$ cat config.mk
export PLATFORM = asap7
export DESIGN_NAME = field_max_scanner
export DESIGN_NICKNAME = d
export VERILOG_FILES = /design/src/rtl/field_max_scanner_pkg.sv /design/src/rtl/field_max_scanner_field_pair_cmp.sv /design/src/rtl/field_max_scanner.sv
export SDC_FILE = /design/constraint.sdc
export NUM_CORES = 1
export LEC_CHECK = 0
export BUFFER_PORTS_ARGS = -buffer_cell BUFx2_ASAP7_75t_R
export CAP_MARGIN = 20
export CORE_ASPECT_RATIO = 0.6
export CORE_MARGIN = 1
export CORE_UTILIZATION = 45
export CORNER = BC
export DETAILED_ROUTE_END_ITERATION = 16
export PLACE_DENSITY = 0.66
export SKIP_LAST_GASP = 1
export SLEW_MARGIN = 15
export SYNTH_ARGS = -nofsm -noshare
export SYNTH_HDL_FRONTEND = slang
export SYNTH_SLANG_ARGS = --single-unit
$ cat constraint.sdc
# times in ps, capacitances in fF
create_clock -name clk -period 215 [get_ports clk]
set_input_delay 64.5 -clock clk [delete_from_list [all_inputs] [get_ports clk]]
set_output_delay 64.5 -clock clk [all_outputs]
set_load 2 [all_outputs]
$ cat src/rtl/field_max_scanner_pkg.sv
// field_max_scanner_pkg
//    Shared definitions for the field maximum scanner: controller state
//    encoding and the default operand geometry.
//    No ports (package only).
package field_max_scanner_pkg;

   localparam int DEF_N_FIELDS = 4;
   localparam int DEF_FIELD_W  = 2;

   typedef enum logic [1:0] {
      ST_IDLE = 2'd0,
      ST_SCAN = 2'd1,
      ST_DONE = 2'd2
   } state_t;

endpackage

$ cat src/rtl/field_max_scanner_field_pair_cmp.sv
// field_pair_cmp
//    Combinational two-selector field comparator. Extracts two fields from a
//    packed operand and compares them as unsigned values.
//    Ports:
//       operand  in   packed word, field i = operand[i*FIELD_W +: FIELD_W]
//       sel_a    in   index of the first field (current best)
//       sel_b    in   index of the second field (candidate)
//       field_a  out  value of field[sel_a]
//       field_b  out  value of field[sel_b]
//       b_gt_a   out  field_b > field_a (unsigned, strict)
//       eq       out  field_b == field_a
module field_pair_cmp
   import field_max_scanner_pkg::*;
#(
   parameter int N_FIELDS = DEF_N_FIELDS,
   parameter int FIELD_W  = DEF_FIELD_W,
   parameter int IDX_W    = $clog2(N_FIELDS)
) (
   input  logic [N_FIELDS*FIELD_W-1:0] operand,
   input  logic [IDX_W-1:0]            sel_a,
   input  logic [IDX_W-1:0]            sel_b,
   output logic [FIELD_W-1:0]          field_a,
   output logic [FIELD_W-1:0]          field_b,
   output logic                        b_gt_a,
   output logic                        eq
);

   always_comb begin
      field_a = operand[int'(sel_a)*FIELD_W +: FIELD_W];
      field_b = operand[int'(sel_b)*FIELD_W +: FIELD_W];
      b_gt_a  = (field_b > field_a);
      eq      = (field_b == field_a);
   end

endmodule

$ cat src/rtl/field_max_scanner.sv
// field_max_scanner
//    Finds the largest field of a latched packed operand, one field per
//    cycle. Ties resolve to the lowest index.
//    Handshake: start is sampled only while idle; busy is high from the cycle
//    after the accepting edge through the done cycle; done pulses for one
//    cycle when max_val/max_idx/all_eq hold the new result. start while busy
//    is dropped, never queued.
//    Ports:
//       clk      in   rising-edge clock
//       rst      in   asynchronous active-high reset
//       start    in   scan request
//       X        in   packed operand, field i = X[i*FIELD_W +: FIELD_W]
//       busy     out  scan in progress
//       done     out  one-cycle result-valid pulse
//       max_val  out  maximum field value
//       max_idx  out  index of the maximum field (lowest on ties)
//       all_eq   out  every field equals max_val
module field_max_scanner
   import field_max_scanner_pkg::*;
#(
   parameter int N_FIELDS = DEF_N_FIELDS,
   parameter int FIELD_W  = DEF_FIELD_W,
   parameter int IDX_W    = $clog2(N_FIELDS)
) (
   input  logic                        clk,
   input  logic                        rst,
   input  logic                        start,
   input  logic [N_FIELDS*FIELD_W-1:0] X,
   output logic                        busy,
   output logic                        done,
   output logic [FIELD_W-1:0]          max_val,
   output logic [IDX_W-1:0]            max_idx,
   output logic                        all_eq
);

   localparam logic [IDX_W-1:0] LAST_IDX = IDX_W'(N_FIELDS - 1);

   state_t                      state;
   state_t                      state_next;
   logic [N_FIELDS*FIELD_W-1:0] x_reg;
   logic [IDX_W-1:0]            best_idx;
   logic [IDX_W-1:0]            cand_idx;
   logic                        eq_acc;

   logic [FIELD_W-1:0]          field_a;
   logic [FIELD_W-1:0]          field_b;
   logic                        b_gt_a;
   logic                        eq;
   logic                        accept;
   logic                        last;

   // eq compares the candidate with the current best rather than field 0.
   // While eq_acc is still 1 no strict win has happened, so best_idx is 0
   // and the two are identical; once eq_acc drops it stays 0 either way.
   field_pair_cmp #(
      .N_FIELDS (N_FIELDS),
      .FIELD_W  (FIELD_W),
      .IDX_W    (IDX_W)
   ) u_cmp (
      .operand (x_reg),
      .sel_a   (best_idx),
      .sel_b   (cand_idx),
      .field_a (field_a),
      .field_b (field_b),
      .b_gt_a  (b_gt_a),
      .eq      (eq)
   );

   always_ff @(posedge clk or posedge rst) begin
      if (rst) state <= ST_IDLE;
      else     state <= state_next;
   end

   always_comb begin
      state_next = state;
      accept     = 1'b0;
      last       = (cand_idx == LAST_IDX);
      case (state)
         ST_IDLE: begin
            if (start) begin
               accept     = 1'b1;
               state_next = ST_SCAN;
            end
         end
         ST_SCAN: begin
            if (last) state_next = ST_DONE;
         end
         ST_DONE: state_next = ST_IDLE;
         default: state_next = ST_IDLE;
      endcase
   end

   always_ff @(posedge clk or posedge rst) begin
      if (rst) begin
         x_reg    <= '0;
         best_idx <= '0;
         cand_idx <= '0;
         eq_acc   <= 1'b0;
         busy     <= 1'b0;
         done     <= 1'b0;
         max_val  <= '0;
         max_idx  <= '0;
         all_eq   <= 1'b0;
      end else begin
         busy <= (state_next != ST_IDLE);
         done <= (state_next == ST_DONE);
         if (accept) begin
            x_reg    <= X;
            best_idx <= '0;
            cand_idx <= IDX_W'(1);
            eq_acc   <= 1'b1;
         end else if (state == ST_SCAN) begin
            if (b_gt_a) best_idx <= cand_idx;
            eq_acc <= eq_acc & eq;
            if (!last) cand_idx <= cand_idx + IDX_W'(1);
            // The result registers take the final compare directly so they
            // are already valid in the cycle done is high.
            if (last) begin
               max_val <= b_gt_a ? field_b : field_a;
               max_idx <= b_gt_a ? cand_idx : best_idx;
               all_eq  <= eq_acc & eq;
            end
         end
      end
   end

endmodule

$ cat asap7_excerpts/config.mk
# Excerpt of asap7/config.mk
# The design's config.mk overrides what is set with ?=.
export DONT_USE_CELLS          = *x1p*_ASAP7* *xp*_ASAP7*
export DONT_USE_CELLS          += SDF* ICG*
export IO_PLACER_H             ?= M4
export IO_PLACER_V             ?= M5
export MIN_ROUTING_LAYER       ?= M2
export MIN_CLK_ROUTING_LAYER   ?= M4
export MAX_ROUTING_LAYER       ?= M7
$ cat asap7_excerpts/tech.lef
# Excerpt of asap7/lef/asap7_tech_1x_201209.lef
LAYER M1
  TYPE ROUTING ;
  DIRECTION VERTICAL ;
  PITCH 0.036 ;
  WIDTH 0.018 ;
END M1
LAYER M2
  TYPE ROUTING ;
  DIRECTION HORIZONTAL ;
  WIDTH 0.018 ;
  PITCH 0.045 0.036 ;
END M2
LAYER M3
  TYPE ROUTING ;
  DIRECTION VERTICAL ;
  PITCH 0.036 ;
  WIDTH 0.018 ;
END M3
LAYER M4
  TYPE ROUTING ;
  DIRECTION HORIZONTAL ;
  PITCH 0.048 ;
  WIDTH 0.024 ;
END M4
LAYER M5
  TYPE ROUTING ;
  DIRECTION VERTICAL ;
  PITCH 0.048 ;
  WIDTH 0.024 ;
END M5
LAYER M6
  TYPE ROUTING ;
  DIRECTION HORIZONTAL ;
  PITCH 0.064 ;
  WIDTH 0.032 ;
END M6
LAYER M7
  TYPE ROUTING ;
  DIRECTION VERTICAL ;
  PITCH 0.064 ;
  WIDTH 0.032 ;
  TYPE ROUTING ;
  DIRECTION VERTICAL ;
END M7
# Excerpt of asap7/lef/asap7sc7p5t_28_R_1x_220121a.lef
SITE asap7sc7p5t
  CLASS CORE ;
  SIZE 0.054 BY 0.270 ;
END asap7sc7p5t
$ cat asap7_excerpts/setRC.tcl
# Excerpt of asap7/setRC.tcl
# kohm/um and fF/um, for estimates until the routed wires are extracted.
set_layer_rc -layer M2 -resistance 4.62311E-02 -capacitance 1.84542E-01
set_layer_rc -layer M3 -resistance 3.63251E-02 -capacitance 1.53955E-01
set_layer_rc -layer M4 -resistance 2.03083E-02 -capacitance 1.89434E-01
set_layer_rc -layer M5 -resistance 1.93005E-02 -capacitance 1.71593E-01
set_layer_rc -layer M6 -resistance 1.18619E-02 -capacitance 1.76146E-01
set_layer_rc -layer M7 -resistance 1.25311E-02 -capacitance 1.47030E-01
set_wire_rc -signal -resistance 3.23151E-02 -capacitance 1.73323E-01
set_wire_rc -clock -resistance 5.13971E-02 -capacitance 1.44549E-01
$ cat asap7_excerpts/cells.lib
/* An excerpt, not the whole library; the values are those that the flow read. Cells: for some kinds
   of gate, the type with the most total area after synthesis of the first run. Some cells of the
   worst setup path after synthesis of the first run are included. Some of that path's arcs have
   their delay table, with only the index points near the path's slews and loads. Where several
   tables fit an arc's edges, the slowest sets its delay; tables that set no delay on this path are
   left out. All files have the units and conditions of the first. Everything else is left out. */
/* asap7/lib/NLDM/asap7sc7p5t_AO_RVT_FF_nldm_211120.lib.gz */
library (asap7sc7p5t_AO_RVT_FF_nldm_211120) {
  delay_model : table_lookup;
  capacitive_load_unit (1,ff);
  leakage_power_unit : "1pW";
  time_unit : "1ps";
  voltage_unit : "1V";
  nom_temperature : 0;
  nom_voltage : 0.77;
  operating_conditions (PVT_0P77V_0C) {
    process : 1;
    temperature : 0;
    voltage : 0.77;
  }
  lu_table_template (delay_template_7x7_x1) {
    variable_1 : input_net_transition;
    variable_2 : total_output_net_capacitance;
  }
  cell (AO211x2_ASAP7_75t_R) {
    area : 0.23328;
    leakage_power () {
      value : 124.736;
    }
    pin (Y) {
      direction : output;
      function : "(A1 * A2) + (B) + (C)";
      timing () {
        related_pin : "B";
        timing_sense : positive_unate;
        timing_type : combinational;
        when : "(A1 * !A2 * !C)";
        cell_fall (delay_template_7x7_x1) {
          index_1 ("10, 20");
          index_2 ("1.44, 2.88, 5.76");
          values ( \
            "18.0711, 20.5558, 24.6892", \
            "20.2656, 22.7499, 26.8783" \
          );
        }
      }
    }
    pin (A1) {
      direction : input;
      capacitance : 0.99904;
      rise_capacitance : 0.983469;
      fall_capacitance : 0.99904;
    }
    pin (A2) {
      direction : input;
      capacitance : 0.946684;
      rise_capacitance : 0.937693;
      fall_capacitance : 0.946684;
    }
    pin (B) {
      direction : input;
      capacitance : 0.903784;
      rise_capacitance : 0.888468;
      fall_capacitance : 0.903784;
    }
    pin (C) {
      direction : input;
      capacitance : 0.944065;
      rise_capacitance : 0.944065;
      fall_capacitance : 0.942056;
    }
  }
}
/* asap7/lib/NLDM/asap7sc7p5t_INVBUF_RVT_FF_nldm_220122.lib.gz */
library (asap7sc7p5t_INVBUF_RVT_FF_nldm_211120) {
  lu_table_template (delay_template_7x7_x1) {
    variable_1 : input_net_transition;
    variable_2 : total_output_net_capacitance;
  }
  cell (INVx1_ASAP7_75t_R) {
    area : 0.04374;
    pin (Y) {
      direction : output;
      function : "!A";
      timing () {
        related_pin : "A";
        timing_sense : negative_unate;
        timing_type : combinational;
        cell_fall (delay_template_7x7_x1) {
          index_1 ("20, 40");
          index_2 ("1.44, 2.88");
          values ( \
            "10.1602, 14.3589", \
            "13.0167, 18.6943" \
          );
        }
      }
    }
    pin (A) {
      direction : input;
      capacitance : 0.683716;
      rise_capacitance : 0.683678;
      fall_capacitance : 0.683716;
    }
  }
}
/* asap7/lib/NLDM/asap7sc7p5t_OA_RVT_FF_nldm_211120.lib.gz */
library (asap7sc7p5t_OA_RVT_FF_nldm_211120) {
  lu_table_template (delay_template_7x7_x1) {
    variable_1 : input_net_transition;
    variable_2 : total_output_net_capacitance;
  }
  cell (OA211x2_ASAP7_75t_R) {
    area : 0.11664;
    leakage_power () {
      value : 109.87;
    }
    pin (Y) {
      direction : output;
      function : "(A1 * B * C) + (A2 * B * C)";
      timing () {
        related_pin : "C";
        timing_sense : positive_unate;
        timing_type : combinational;
        when : "(A1 * A2 * B)";
        cell_fall (delay_template_7x7_x1) {
          index_1 ("5, 10, 20, 40");
          index_2 ("1.44, 2.88, 5.76");
          values ( \
            "27.1437, 30.0481, 34.6625", \
            "28.6706, 31.5883, 36.2155", \
            "31.9513, 34.8739, 39.486", \
            "39.046, 41.9706, 46.5695" \
          );
        }
      }
    }
    pin (A1) {
      direction : input;
      capacitance : 0.541166;
      rise_capacitance : 0.536639;
      fall_capacitance : 0.541166;
    }
    pin (A2) {
      direction : input;
      capacitance : 0.570419;
      rise_capacitance : 0.570067;
      fall_capacitance : 0.570419;
    }
    pin (B) {
      direction : input;
      capacitance : 0.437017;
      rise_capacitance : 0.437017;
      fall_capacitance : 0.430291;
    }
    pin (C) {
      direction : input;
      capacitance : 0.447261;
      rise_capacitance : 0.447261;
      fall_capacitance : 0.439142;
    }
  }
}
/* asap7/lib/NLDM/asap7sc7p5t_SIMPLE_RVT_FF_nldm_211120.lib.gz */
library (asap7sc7p5t_SIMPLE_RVT_FF_nldm_250407) {
  cell (NAND2x1_ASAP7_75t_R) {
    area : 0.08748;
    cell_leakage_power : 73.0228;
    leakage_power () {
      value : 73.0228;
    }
    pin (Y) {
      direction : output;
      function : "(!A) + (!B)";
    }
    pin (A) {
      direction : input;
      capacitance : 1.07898;
      rise_capacitance : 1.07898;
      fall_capacitance : 1.04531;
    }
    pin (B) {
      direction : input;
      capacitance : 1.08055;
      rise_capacitance : 1.07894;
      fall_capacitance : 1.08055;
    }
  }
}
/* asap7/lib/NLDM/asap7sc7p5t_SEQ_RVT_FF_nldm_220123.lib */
library (asap7sc7p5t_SEQ_RVT_FF_nldm_220123) {
  lu_table_template (delay_template_7x7) {
    variable_1 : input_net_transition;
    variable_2 : total_output_net_capacitance;
  }
  cell (DFFASRHQNx1_ASAP7_75t_R) {
    area : 0.37908;
    leakage_power () {
      value : 190.671;
    }
    pin (QN) {
      direction : output;
      function : "IQN";
      timing () {
        related_pin : "CLK";
        timing_sense : non_unate;
        timing_type : rising_edge;
        cell_rise (delay_template_7x7) {
          index_1 ("5, 10");
          index_2 ("2.88, 5.76");
          values ( \
            "46.3054, 55.9834", \
            "47.8334, 57.5094" \
          );
        }
      }
    }
    pin (CLK) {
      direction : input;
      capacitance : 0.503152;
      rise_capacitance : 0.503152;
      fall_capacitance : 0.502958;
    }
    pin (D) {
      direction : input;
      capacitance : 0.623429;
      rise_capacitance : 0.623429;
      fall_capacitance : 0.620511;
    }
    pin (RESETN) {
      direction : input;
      capacitance : 0.802909;
      rise_capacitance : 0.802909;
      fall_capacitance : 0.800303;
    }
    pin (SETN) {
      direction : input;
      capacitance : 1.16446;
      rise_capacitance : 1.16211;
      fall_capacitance : 1.16446;
    }
    ff (IQN,IQNN) {
      clear : "!SETN";
      clocked_on : "CLK";
      next_state : "!D";
      preset : "!RESETN";
    }
  }
}
**Word level (Yosys, flattened, before mapping)**

Cells that the tools add are included.

- Output and inout bits: 7
- Word-level logic and storage cells: 40
- Register bits: 22
- Input bits: 11

- Add/sub/neg operators: 1
- Equality and inequality tests: 5
- Bitwise operators: 2
- Shifts and indexed selects: 2
- Reduce and logical (&&, ||, !) cells: 5
- Order comparisons: 1
- Multiplexer cells: 14

Operators with widths:

| cell | number |
|---|---|
| 2-to-1 mux 2 bit | 9 |
| indexed part select 8 x 4 -> 2 bit | 2 |
| == test 2 bit, second input constant | 2 |
| 2-to-1 mux 1 bit | 4 |
| case mux 2 bit (2 select lines) | 1 |
| nonzero test 2 bit | 2 |
| AND reduction 3 bit | 1 |
| adder 2 x 1 -> 2 bit, second input constant | 1 |
| == test 2 x 1 -> 1 bit, second input constant | 1 |
| == test 2 bit | 1 |
| > comparator 2 bit | 1 |
| zero test 2 bit | 1 |
| inequality test 2 bit, second input constant | 1 |
| AND reduction 2 bit | 1 |
| bitwise AND 1 bit | 1 |
| inverter 1 bit | 1 |

**Longest topological paths before layout**

Gate-level depths: netlist of the first run.

- Word-level depth: 5
- Mapped depth: 6
- Mapped depth without buffers: 6

**Modules after synthesis**

Synthesis of the first run repeated with hierarchy kept, for this count alone.

- Cells, all modules: 139
- Area, all modules: 19.231 um^2

By module, submodules not included:

| module | area an instance (um^2) | instances | cells each | sequential area each (um^2) |
|---|---|---|---|---|
| field_max_scanner | 15.674 | 1 | 104 | 7.961 |
| field_pair_cmp | 3.558 | 1 | 35 | 0.000 |

**Worst setup path before layout of the first run**

No wires, ideal clock.

- Kind: flip-flop to flip-flop
- Start point: reg cand_idx[1]
- End point: reg best_idx[1]
- Path slack: 35.7 ps
- Arrival: 173.6 ps
- Clock period less this slack: 179.3 ps
- Cell stages (with the launch flop): 6
- Cells stage by stage: DFFASRHQNx1 > INVx1 > OA211x2 > AO211x2 > OA211x2 > AO221x2

- Word-level cells in the longest chain between the ends: 5

Ends and longest elaborated chain:

| what | line | RTL |
|---|---|---|
| start, declared | field_max_scanner.sv:42 | `logic [IDX_W-1:0] cand_idx;` |
| start signal, assigned | field_max_scanner.sv:115 | `if (!last) cand_idx <= cand_idx + IDX_W'(1);` |
| indexed part select 8 x 4 -> 2 bit | field_max_scanner_field_pair_cmp.sv:30 | `field_b = operand[int'(sel_b)*FIELD_W +: FIELD_W];` |
| > comparator 2 bit | field_max_scanner_field_pair_cmp.sv:31 | `b_gt_a = (field_b > field_a);` |
| 2-to-1 mux 2 bit * | field_max_scanner.sv:113 | `if (b_gt_a) best_idx <= cand_idx;` |
| 2-to-1 mux 2 bit * | field_max_scanner.sv:112 | `end else if (state == ST_SCAN) begin` |
| 2-to-1 mux 2 bit * | field_max_scanner.sv:107 | `if (accept) begin` |
| end signal, assigned | field_max_scanner.sv:113 |  |
| end, declared | field_max_scanner.sv:41 | `logic [IDX_W-1:0] best_idx;` |

Mark *: on every way between the ends. The rest lies on a longest branch, timed or not. The select of a mux whose other input is x is not followed.
A chain may end at the register's enable or synchronous reset.

**Worst setup path in the final report of the first run**

- Start point: reg done
- End point: out done

RTL lines:

| what | line | RTL |
|---|---|---|
| start, declared | field_max_scanner.sv:30 | `output logic done,` |
| start signal, assigned | field_max_scanner.sv:106 | `done <= (state_next == ST_DONE);` |

No word-level cell between the ends.

**Cells and area after synthesis of the first run, for the excerpt's cell types**

Cells by type:

| cell | number | area of all instances (um^2) |
|---|---|---|
| DFFASRHQNx1 | 21 | 7.961 |
| AO211x2 | 7 | 1.633 |
| NAND2x1 | 14 | 1.225 |
| OA211x2 | 10 | 1.166 |
| INVx1 | 20 | 0.875 |
| other types (24) | 56 | 5.905 |
| total | 128 | 18.764 |

**Cell delays on the worst setup path before layout of the first run**

No wires, ideal clock.

- Kind: flip-flop to flip-flop
- Launch clock arrival: 0.0 ps

Arcs:

| cell | pins | transitions | input slew (ps) | load (fF) | cell delay (ps) | arrival at the output (ps) |
|---|---|---|---|---|---|---|
| DFFASRHQNx1 | CLK to QN | rise to rise | 0.0 | 4.21 | 49.2 | 49.2 |
| INVx1 | A to Y | rise to fall | 35.0 | 2.65 | 16.7 | 66.0 |
| OA211x2 | C to Y | fall to fall | 20.8 | 3.19 | 35.6 | 101.6 |
| AO211x2 | B to Y | fall to fall | 15.7 | 2.12 | 20.5 | 122.1 |
| OA211x2 | C to Y | fall to fall | 9.5 | 0.53 | 26.7 | 148.8 |
| AO221x2 | C to Y | fall to fall | 9.0 | 0.62 | 24.8 | 173.6 |

- Arrival: 173.6 ps
- Data required time: 209.3 ps
- Path slack: 35.7 ps

==> summary.txt, run 1 <==
Logic synthesis
  – Avg Cell Area, Syn: ~0.15 um2
  – Netlist cell types: 29
  – Cells after Synth: between 100 and 150
  – Yosys Warn Count: 1
  – Synth Register Bits: 21
  – Synth top cells by count: DFFASRHQNx1, INVx1, NAND2x1
  – Share of the synthesized area in the top cell type: 0.424
  – Synth top area cells: DFFASRHQNx1, AO211x2, NAND2x1
  – Async SR Flop Fraction: 1.00
  – Cell Area, Synth: about 19 um2
  – Most used DFF post-synth: DFFASRHQNx1
  – Sequential area share after synthesis: 0.424
  – Cell with the most instances after synthesis: DFFASRHQNx1
  – Synth area leader: DFFASRHQNx1

Die
  – Ports: 18
  – Die Span X: 10.3 um
  – Core Rows: 18
  – Die area: 72.4 um2
  – Core region area: 40.2 um2
  – Die height: ~7.0 um
  – Initial Utilization: 0.467

CTS
  – Clock buffer depth: 2
  – Later-pin clock latency in the skew report: 36 ps
  – Post-CTS setup buffer count: 0
  – Reg clk slew, reported paths: between 20 and 30 ps
  – TritonCTS clock tree: done
  – H-tree depth: 1
  – Cts hold-fix bufs: 0
  – # resized after CTS: 0
  – Clock sink count: 21
  – Cts bufs inserted: 3
  – Root buffer cell: BUFx2

Routing
  – Routed Antenna Nets: 0
  – Drt total wl: 339 um
  – Vias per cell: 6.42
  – DRT Pass-1 Iters: 2
  – DR WL/cell: 1.68 um
  – Vias: 1296
  – # DRC: 0
  – Initial DRC count: 29

Placed design
  – RePlAce Congestion: approximately 0.54
  – # port buffers: 17
  – Pre-CTS setup slack: 16.2 ps
  – Final HPWL DP: 268 um

Timing
  – Tcrit/Tclk final: 0.955
  – Tmin final: 205 ps
  – Fin Clk Skew: roughly 3.3 ps
  – Worst Max-Slew Pin Slew: 130 ps
  – RSZ-0062 raised after global routing: false
  – Total Negative Setup Slacks: 0 ps
  – Max Slew Vio Count: 0
  – Fmax: 4870 MHz
  – Worst relative slew slack: 0.593
  – Final setup fails: 0
  – Endpoints failing hold: 0
  – Final WS setup: 9.75 ps

Layout
  – Final antenna diode count: 0
  – Synth-to-Final Area Change: 17.6%
  – Largest register FFs: 8
  – Layout Nets: ~180
  – Share of layout cells above drive strength 1: 0.410

Worst setup path
  – Kind of end point of the critical path: output port
  – RR Startpoint: cand_idx[0]
  – Critical Path Source Type: flop
  – Critical path type: reg2out
  – Critical path fanouts, max: 8
  – Critical Path RT: 151 ps
  – Critical path startpoint: done
  – CP Data Arrival Time: between 100 and 150 ps

Global routing
  – GRT Resource Usage Total: 0.0609
  – Pin count of the biggest net entering global routing: 22
  – First-pass GRT wire length: 563 um
  – Vias in the first global route: 1213
  – GR Overflow Total: 0

Pwr
  – Maximum vdd drop: 9.29 mV
  – Static leakage: 0.0105 uW
  – Pwr/cell area: roughly 47000 nW/um2

Status
  – Status: completed

Min path
  – Min-delay worst type: in2reg
  – Hold_sp: X[5]

Flow run
  – Maxcap violations: 0
==> cell families (layout without fill, tap and decap cells) <==
| logic type | after synthesis | after routing | share of synthesized area |
|---|---|---|---|
| AOI/OAI and AO/OA | 41 | 41 | 0.301 |
| and+or+nand+nor | 38 | 38 | 0.188 |
| buffers and inverters | 26 | 44 | 0.0754 |
| DFF | 21 | 21 | 0.424 |
| other | 1 | 21 | 0.00233 |
| xor gates and xnor gates | 1 | 1 | 0.00855 |
==> per-layer routing <==
metal,GRT usage,wire length (um),up-vias
M1,-,-,488
M2,0.144,147,721
M3,0.118,153,75
M4,0.0187,26,12
M5,0.0180,12,0
M6,0,0,0
M7,0,0,-
==> worst paths after layout <==
kind | cells past startpoint | slack, ps | to
worst min-delay path | 2 | 39 | x_reg[5]
max in group asynchronous | 2 | 137 | x_reg[1]
worst max-delay path | 2 | 10 | done
min in group asynchronous | 2 | 57 | best_idx[1]
worst min register to register | 2 | 48 | all_eq
worst max register to register | 5 | 12 | best_idx[1]
==> cells in the final DEF (no fill, tap or decap), types with 2 or more instances in the layout <==
cell type,n
BUFx3,2
AO211x2,7
INVx1,20
NOR2x1,4
AND2x4,2
OA211x2,10
TIEHIx1,21
AO21x1,6
NAND2x1,14
BUFx2,20
AND3x1,3
AND2x2,4
OR2x2,6
OR3x1,3
OA21x2,10
DFFASRHQNx1,21
==> final cells by class <==
class | count | area, um2
timing repair buffer | 19 | 1.41
tap | 36 | 1.05
clock buffer | 4 | 0.452
fill | 225 | 18.1
inverter | 21 | 0.933
tie | 21 | 0.919
multi-input combinational | 80 | 9.35
sequential | 21 | 7.96
==> power by group <==
part | switching, uW | internal (uW)
sequential | 75.5 | 255
clock | 48.2 | 50.5
combinational | 305 | 307
total | 429 | 613
==> critical path, stage by stage (launching register included) <==
cell and delay (ps):
DFFASRHQNx1 65, INVx1 20, BUFx2 19
==> per-stage QoR <==
stage               total power, uW  cells  hold WS [ps]  area (um2)  utilization
finish                         1040    202          39.4        22.1        0.550
global route                   1080    202          37.2        22.1        0.550
CTS                            1040    202          39.3        22.1        0.550
detailed placement              943    198          47.4        21.6        0.538
global placement                938    198          46.4        21.6        0.538
floorplan                       869    148          48.4        19.6            -
No activity file was read; power rests on OpenSTA's default activity.
==> inputs of run 2 (changes only) <==
--- a/config.mk
+++ b/config.mk
@@ -5,14 +5,13 @@
 export SDC_FILE = /design/constraint.sdc
 export NUM_CORES = 1
 export LEC_CHECK = 0
-export BUFFER_PORTS_ARGS = -buffer_cell BUFx2_ASAP7_75t_R
 export CAP_MARGIN = 20
 export CORE_ASPECT_RATIO = 0.6
 export CORE_MARGIN = 1
 export CORE_UTILIZATION = 45
 export CORNER = BC
 export DETAILED_ROUTE_END_ITERATION = 16
-export PLACE_DENSITY = 0.66
+export DONT_BUFFER_PORTS = 1
 export SKIP_LAST_GASP = 1
 export SLEW_MARGIN = 15
 export SYNTH_ARGS = -nofsm -noshare
==> run 2 against run 1 <==
Net effect:
- register-to-register slack hardly changed
- die area stayed put
- cell area is 5.2% lower
- via count is 4.0% lower
- power is 2.7% lower
- fmax is 0.64% higher
- critical endpoint is now best_idx[1]
- routed wire length is 1.2% lower
- hold slack worse by 11 ps
- first-iteration DRC count is 55% lower
==> summary.txt, run 2 (synthesized netlist as in run 1, its figures left out) <==
Status
  – Status: completed

Timing
  – Tmin final: 204 ps (-1.30 ps)
  – Final setup fails: 0 (unchanged)
  – Total Negative Setup Slacks: 0 ps (unchanged)
  – Endpoints failing hold: 0 (unchanged)
  – Fmax: 4900 MHz (+0.64%)
  – Max Slew Vio Count: 0 (unchanged)
  – Worst Max-Slew Pin Slew: 133 ps (+3.02 ps)
  – RSZ-0062 raised after global routing: false
  – Tcrit/Tclk final: 0.949 (-0.00607)
  – Worst relative slew slack: 0.584 (-0.00945)
  – Fin Clk Skew: 3.40 ps (+0.0682 ps)

CTS
  – Clock buffer depth: 2 (unchanged)
  – Reg clk slew, reported paths: 28 ps (about the same)
  – # resized after CTS: 0 (unchanged)
  – Post-CTS setup buffer count: 0 (unchanged)
  – Later-pin clock latency in the skew report: 36 ps (about the same)
  – H-tree depth: 1 (unchanged)
  – Clock sink count: 21 (unchanged)
  – Cts hold-fix bufs: 0 (unchanged)
  – Root buffer cell: BUFx2
  – TritonCTS clock tree: done
  – Cts bufs inserted: 3 (unchanged)

Worst setup path
  – Critical path fanouts, max: 8 (unchanged)
  – Slowest-stage cell, CP: DFFASRHQNx1
  – Critical Path Source Type: flop
  – Reg2Reg Depth: 5 (unchanged)
  – Cell-by-cell trace of the critical path: INVx2 > AO211x2 > AOI211x1 > OA211x2 > AO221x2
  – CP Data Arrival Time: 237 ps (+96 ps)
  – RR Startpoint: cand_idx[0]
  – CP Buf/Inv Count: 1 (-1)
  – RR Endpoint: best_idx[1]
  – R2R Setup Slk: 11 ps (about the same)
  – CP peak stage delay: 70 ps (+5 ps)
  – Critical path type: reg2reg
  – Kind of end point of the critical path: flop
  – Top delay family on crit path: compound AO/OA/AOI/OAI gates
  – Critical Path RT: 248 ps (+97 ps)

Routing
  – Initial DRC count: 13 (-55%)
  – DR WL/cell: 1.80 um (+7.3%)
  – # DRC: 0 (unchanged)
  – Routed Antenna Nets: 0 (unchanged)
  – Drt total wl: 335 um (-1.2%)
  – Vias per cell: 6.69 (+4.2%)
  – Vias: 1244 (-4.0%)
  – DRT Pass-1 Iters: 2 (unchanged)

Flow run
  – Maxcap violations: 0 (unchanged)

Global routing
  – GRT Resource Usage Total: 0.0593 (-0.00153)
  – Pin count of the biggest net entering global routing: 22 (unchanged)
  – Vias in the first global route: 1129 (-6.9%)
  – GR Overflow Total: 0 (unchanged)
  – First-pass GRT wire length: 541 um (-3.9%)

Pwr
  – Sw Ratio: 0.414 (+0.00246)
  – Maximum vdd drop: 9.03 mV (-2.8%)
  – Pwr/cell area: 48400 nW/um2 (+2.6%)
  – Net switching power: 420 uW (-2.1%)
  – Cell-internal power: 594 uW (-3.1%)
  – Clk pwr share: 0.097 (+0.002)
  – Seq pwr share: 0.327 (+0.010)
  – Comb pwr share: 0.576 (-0.012)
  – Static leakage: 0.00975 uW (-7.0%)

Die
  – Core Rows: 18 (unchanged)
  – Die area: 72.4 um2 (unchanged)
  – Die Span X: 10.3 um (unchanged)
  – Initial Utilization: 0.467 (unchanged)
  – Ports: 18 (unchanged)
  – Die height: 7.00 um (unchanged)
  – Core region area: 40.2 um2 (unchanged)

Layout
  – Design area: 20.9 um2 (-5.2%)
  – Fill cells: 224 (-0.44%)
  – Final antenna diode count: 0 (unchanged)
  – Multi-input logic area: 9.35 um2 (unchanged)
  – Share of layout cells above drive strength 1: 0.347 (-0.0630)
  – Most frequent cells in the layout: DFFASRHQNx1, TIEHIx1, INVx1
  – Largest register FFs: 8 (unchanged)
  – Synth-to-Final Area Change: 11.5%
  – Layout Nets: 162 (-9.0%)
  – Reg area: 7.96 um2 (unchanged)

Min path
  – Hold_sp: X[5]
  – Hold endpoint: x_reg[5]
  – Min-delay worst type: in2reg
  – WHS Path Cells: 1 (-1)

Placed design
  – RePlAce Congestion: 0.521 (-2.8%)
  – # port buffers: 0 (-17)
  – Placed inst area: 20.5 um2 (-5.3%)
  – Final HPWL DP: 259 um (-3.7%)
==> run 2: cell type report <==
class                   instances  area share
well taps                      36      0.0502
repair buffers                  3      0.0125
flip-flops and latches         21       0.380
clock buffers                   4      0.0216
tie cells                      21      0.0439
multi-input cells              80       0.447
inverters                      21      0.0446
==> run 2: routing by layer <==
| metal | vias to the layer above | track usage | wire [um] |
|---|---|---|---|
| M3 | 65 | 0.112 | 146 |
| M1 | 456 | - | - |
| M5 | 0 | 0.0126 | 9 |
| M2 | 712 | 0.140 | 144 |
| M4 | 11 | 0.0247 | 34 |
| M7 | - | 0 | 0 |
| M6 | 0 | 0 | 0 |
==> run 2: how the worst max path moves through the flow <==
stage                      from     endpoint  slack, ps  cells after the start
floorplan           cand_idx[1]  best_idx[1]         36                      5
global placement    cand_idx[0]  best_idx[1]         21                      5
detailed placement  cand_idx[0]  best_idx[1]         16                      5
CTS                 cand_idx[0]  best_idx[1]         11                      5
global route        cand_idx[0]  best_idx[1]          6                      5
finish              cand_idx[0]  best_idx[1]         11                      5
==> run 2: worst register-to-register path: cells and delay by family (launching register included) <==
family	cells	stage delay (ps)
buffers and inverters	1	19
DFF	1	70
AOI/OAI and AO/OA	4	112
==> run 2: power by group through the flow <==
stage / registers [uW] / clock network (uW) / logic (uW)
2_1_floorplan: 307 / 0 / 562
3_3_place_gp: 336 / 0 / 580
3_5_place_dp: 336 / 0 / 581
4_1_cts: 332 / 99.2 / 583
5_1_grt: 337 / 103 / 610
6_report: 332 / 98.1 / 584
==> run 2: through the flow <==
stage               setup slack [ps]  utilization  cells  hold WS, ps  total power [uW]
floorplan                       35.7            -    148         48.4               869
global placement                20.6        0.510    182         50.3               916
detailed placement              15.6        0.510    182         50.8               917
CTS                             10.8        0.521    186         28.0              1010
global route                    6.05        0.521    186         26.8              1050
finish                          11.1        0.521    186         28.3              1010
==> inputs of run 3 (changes only) <==
--- a/config.mk
+++ b/config.mk
@@ -16,4 +16,6 @@
 export SLEW_MARGIN = 15
 export SYNTH_ARGS = -nofsm -noshare
 export SYNTH_HDL_FRONTEND = slang
+export SYNTH_HIERARCHICAL = 1
+export SYNTH_MINIMUM_KEEP_SIZE = 0
 export SYNTH_SLANG_ARGS = --single-unit
==> run 3 against run 2 <==
Net effect:
- the run now ends with setup timing unresolved
- clock skew down 0.37 ps
- first-iteration DRC count grew 100%
- non-clock buffer count is 7 higher
- clock-buffer cell count unchanged
- highest routed layer unchanged
==> summary.txt, run 3 <==
Min path
  – WHS Path Cells: 1 (unchanged)
  – Hold_sp: X[6]
  – Hold endpoint: x_reg[6]
  – Min-delay worst type: in2reg

Die
  – Ports: 18 (unchanged)
  – Core region area: 40.7 um2 (+1.3%)
  – Die area: 73.7 um2 (+1.9%)
  – Initial Utilization: 0.473 (+0.00545)
  – Die height: 7.06 um (+0.87%)
  – Core Rows: 18 (unchanged)
  – Die Span X: 10.4 um (+1.0%)

Logic synthesis
  – Cell with the most instances after synthesis: INVx1
  – Synth top area cells: DFFASRHQNx1, OA21x2, NAND2x1
  – Share of the synthesized area in the top cell type: 0.414 (-0.0103)
  – Async SR Flop Fraction: 1.00 (unchanged)
  – Cells after Synth: 139 (+8.6%)
  – Sequential area share after synthesis: 0.414 (-0.0103)
  – Avg Cell Area, Syn: 0.138 um2 (-5.6%)
  – Netlist cell types: 32 (+10%)
  – Cell Area, Synth: 19.2 um2 (+2.5%)
  – Synth top cells by count: INVx1, DFFASRHQNx1, OA21x2
  – Yosys Warn Count: 33 (+32)
  – Synth area leader: DFFASRHQNx1
  – Synth Register Bits: 21 (unchanged)
  – Most used DFF post-synth: DFFASRHQNx1

Pwr
  – Maximum vdd drop: 11.6 mV (+29%)
  – Cell-internal power: 618 uW (+4.0%)
  – Seq pwr share: 0.288 (-0.039)
  – Final Power: 1060 uW (+4.7%)
  – Net switching power: 443 uW (+5.6%)
  – Pwr/cell area: 49000 nW/um2 (+1.1%)
  – Sw Ratio: 0.418 (+0.00376)
  – Clk pwr share: 0.067 (-0.030)
  – Static leakage: 0.0105 uW (+7.6%)
  – Comb pwr share: 0.646 (+0.070)

CTS
  – Cts hold-fix bufs: 0 (unchanged)
  – Clock buffer depth: 2 (unchanged)
  – Root buffer cell: BUFx2
  – TritonCTS clock tree: done
  – Later-pin clock latency in the skew report: 35 ps (about the same)
  – Reg clk slew, reported paths: 27 ps (about the same)
  – Cts bufs inserted: 3 (unchanged)
  – Clock sink count: 21 (unchanged)
  – H-tree depth: 1 (unchanged)

Routing
  – Routed Antenna Nets: 0 (unchanged)
  – Vias: 1267 (+1.8%)
  – Initial DRC count: 26 (+13)
  – DR WL/cell: 1.63 um (-9.3%)
  – DRT Pass-1 Iters: 2 (unchanged)
  – # DRC: 0 (unchanged)
  – Drt total wl: 330 um (-1.5%)
  – Vias per cell: 6.27 (-6.2%)

Layout
  – Final antenna diode count: 0 (unchanged)
  – Synth-to-Final Area Change: 12.7%
  – Largest register FFs: 8 (unchanged)
  – Most frequent cells in the layout: INVx1, DFFASRHQNx1, TIEHIx1
  – Layout Nets: 178 (+9.9%)
  – Share of layout cells above drive strength 1: 0.386 (+0.0389)
  – Most common cell after layout, fill and taps aside: INVx1

Worst setup path
  – Critical path type: reg2reg
  – Reg2Reg Depth: 8 (+3)
  – CP Data Arrival Time: 241 ps (+4 ps)
  – RR Startpoint: best_idx[0]
  – RR Endpoint: best_idx[0]
  – Critical Path RT: 239 ps (-9 ps)
  – Critical Path Source Type: flop
  – Critical path fanouts, max: 8 (unchanged)
  – R2R Setup Slk: -2 ps (-13 ps)
  – Kind of end point of the critical path: flop

Global routing
  – Vias in the first global route: 1236 (+9.5%)
  – GRT Resource Usage Total: 0.0597 (+0.000357)
  – First-pass GRT wire length: 571 um (+5.5%)
  – Pin count of the biggest net entering global routing: 22 (unchanged)
  – GR Overflow Total: 0 (unchanged)

Placed design
  – Final HPWL DP: 257 um (-0.43%)
  – RePlAce Congestion: 0.502 (-3.7%)
  – # port buffers: 0 (unchanged)

Status
  – Status: finished, violations left
  – Failing checks: setup timing

Timing
  – RSZ-0062 raised after global routing: true
  – Fin Clk Skew: 3.03 ps (-0.367 ps)
  – Final WS setup: -1.88 ps (-12.9 ps)
  – Final setup fails: 1 (+1)
  – Tcrit/Tclk final: 1.01 (+0.0602)
  – Fmax: 4610 MHz (-6.0%)
  – Worst slack on hold paths: 29.2 ps (+0.920 ps)
  – Tmin final: 217 ps (+12.9 ps)
  – Total Negative Setup Slacks: -1.88 ps (-1.88 ps)
  – Worst Max-Slew Pin Slew: 136 ps (+2.70 ps)
  – Endpoints failing hold: 0 (unchanged)
  – Worst relative slew slack: 0.575 (-0.00844)
  – Max Slew Vio Count: 0 (unchanged)

Flow run
  – Maxcap violations: 0 (unchanged)
## run 3: worst max-delay path by stage
| stage | from | endpoint |
|---|---|---|
| 2_1_floorplan | cand_idx[1] | best_idx[0] |
| 3_3_place_gp | best_idx[1] | best_idx[0] |
| 3_5_place_dp | best_idx[1] | best_idx[0] |
| 4_1_cts | best_idx[1] | best_idx[0] |
| 5_1_grt | best_idx[1] | best_idx[0] |
| 6_report | best_idx[0] | best_idx[0] |
## run 3: final cells by class
type / instances / area [um2]
Multi-Input combinational cell: 78 / 9.03
Fill cell: 228 / 19.0
Inverter: 32 / 1.55
Tie cell: 21 / 0.919
Sequential cell: 21 / 7.96
Timing Repair Buffer: 10 / 0.875
Clock buffer: 4 / 0.292
Tap cell: 36 / 1.05
## run 3: what timing repair did
action,CTS,global route
resized for setup,0,0
setup buffers,2,0
pin swaps,4,2
endpoints found under the setup margin,4,4
## run 3: metrics by stage
stage,instances,utilization,cell area [um2],setup WS (ps)
after floorplan,159,-,20.2,-4.67
after global placement,196,0.521,21.2,-1.95
after detailed placement,196,0.521,21.2,-5.61
after CTS,202,0.533,21.7,-1.55
after global routing,202,0.533,21.7,-8.17
final,202,0.533,21.7,-1.88
## run 3: layer usage
layer / wire [um] / GRT usage / vias to the layer above
M1: - / - / 484
M2: 147 / 0.147 / 715
M3: 141 / 0.105 / 56
M4: 30 / 0.0272 / 12
M5: 11 / 0.0148 / 0
M6: 0 / 0 / 0
M7: 0 / 0 / -
## run 3: cell families (layout without fill, tap and decap cells)
group	Yosys count	in the layout	synth area share
AOI/OAI and AO/OA	44	44	0.292
buffers and inverters	39	46	0.114
and+or+nand+nor	33	33	0.171
DFF	21	21	0.414
adders and majority gates	1	1	0.00682
other	1	21	0.00227
## run 3: critical path, cell delays in order, from the launching register on
cell and delay, ps:
DFFASRHQNx1 47, INVx1 16, INVx1 11, OA211x2 32
OR2x2 20, MAJx2 29, OR2x2 19, OA31x2 19
OAI22x1 10
## run 3: power groups by stage
stage / logic (uW) / registers (uW) / clock network (uW)
after floorplan: 642 / 284 / 0
after global placement: 662 / 309 / 0
after detailed placement: 667 / 310 / 0
after CTS: 685 / 305 / 73.1
after global routing: 717 / 309 / 76.3
final: 685 / 305 / 70.9
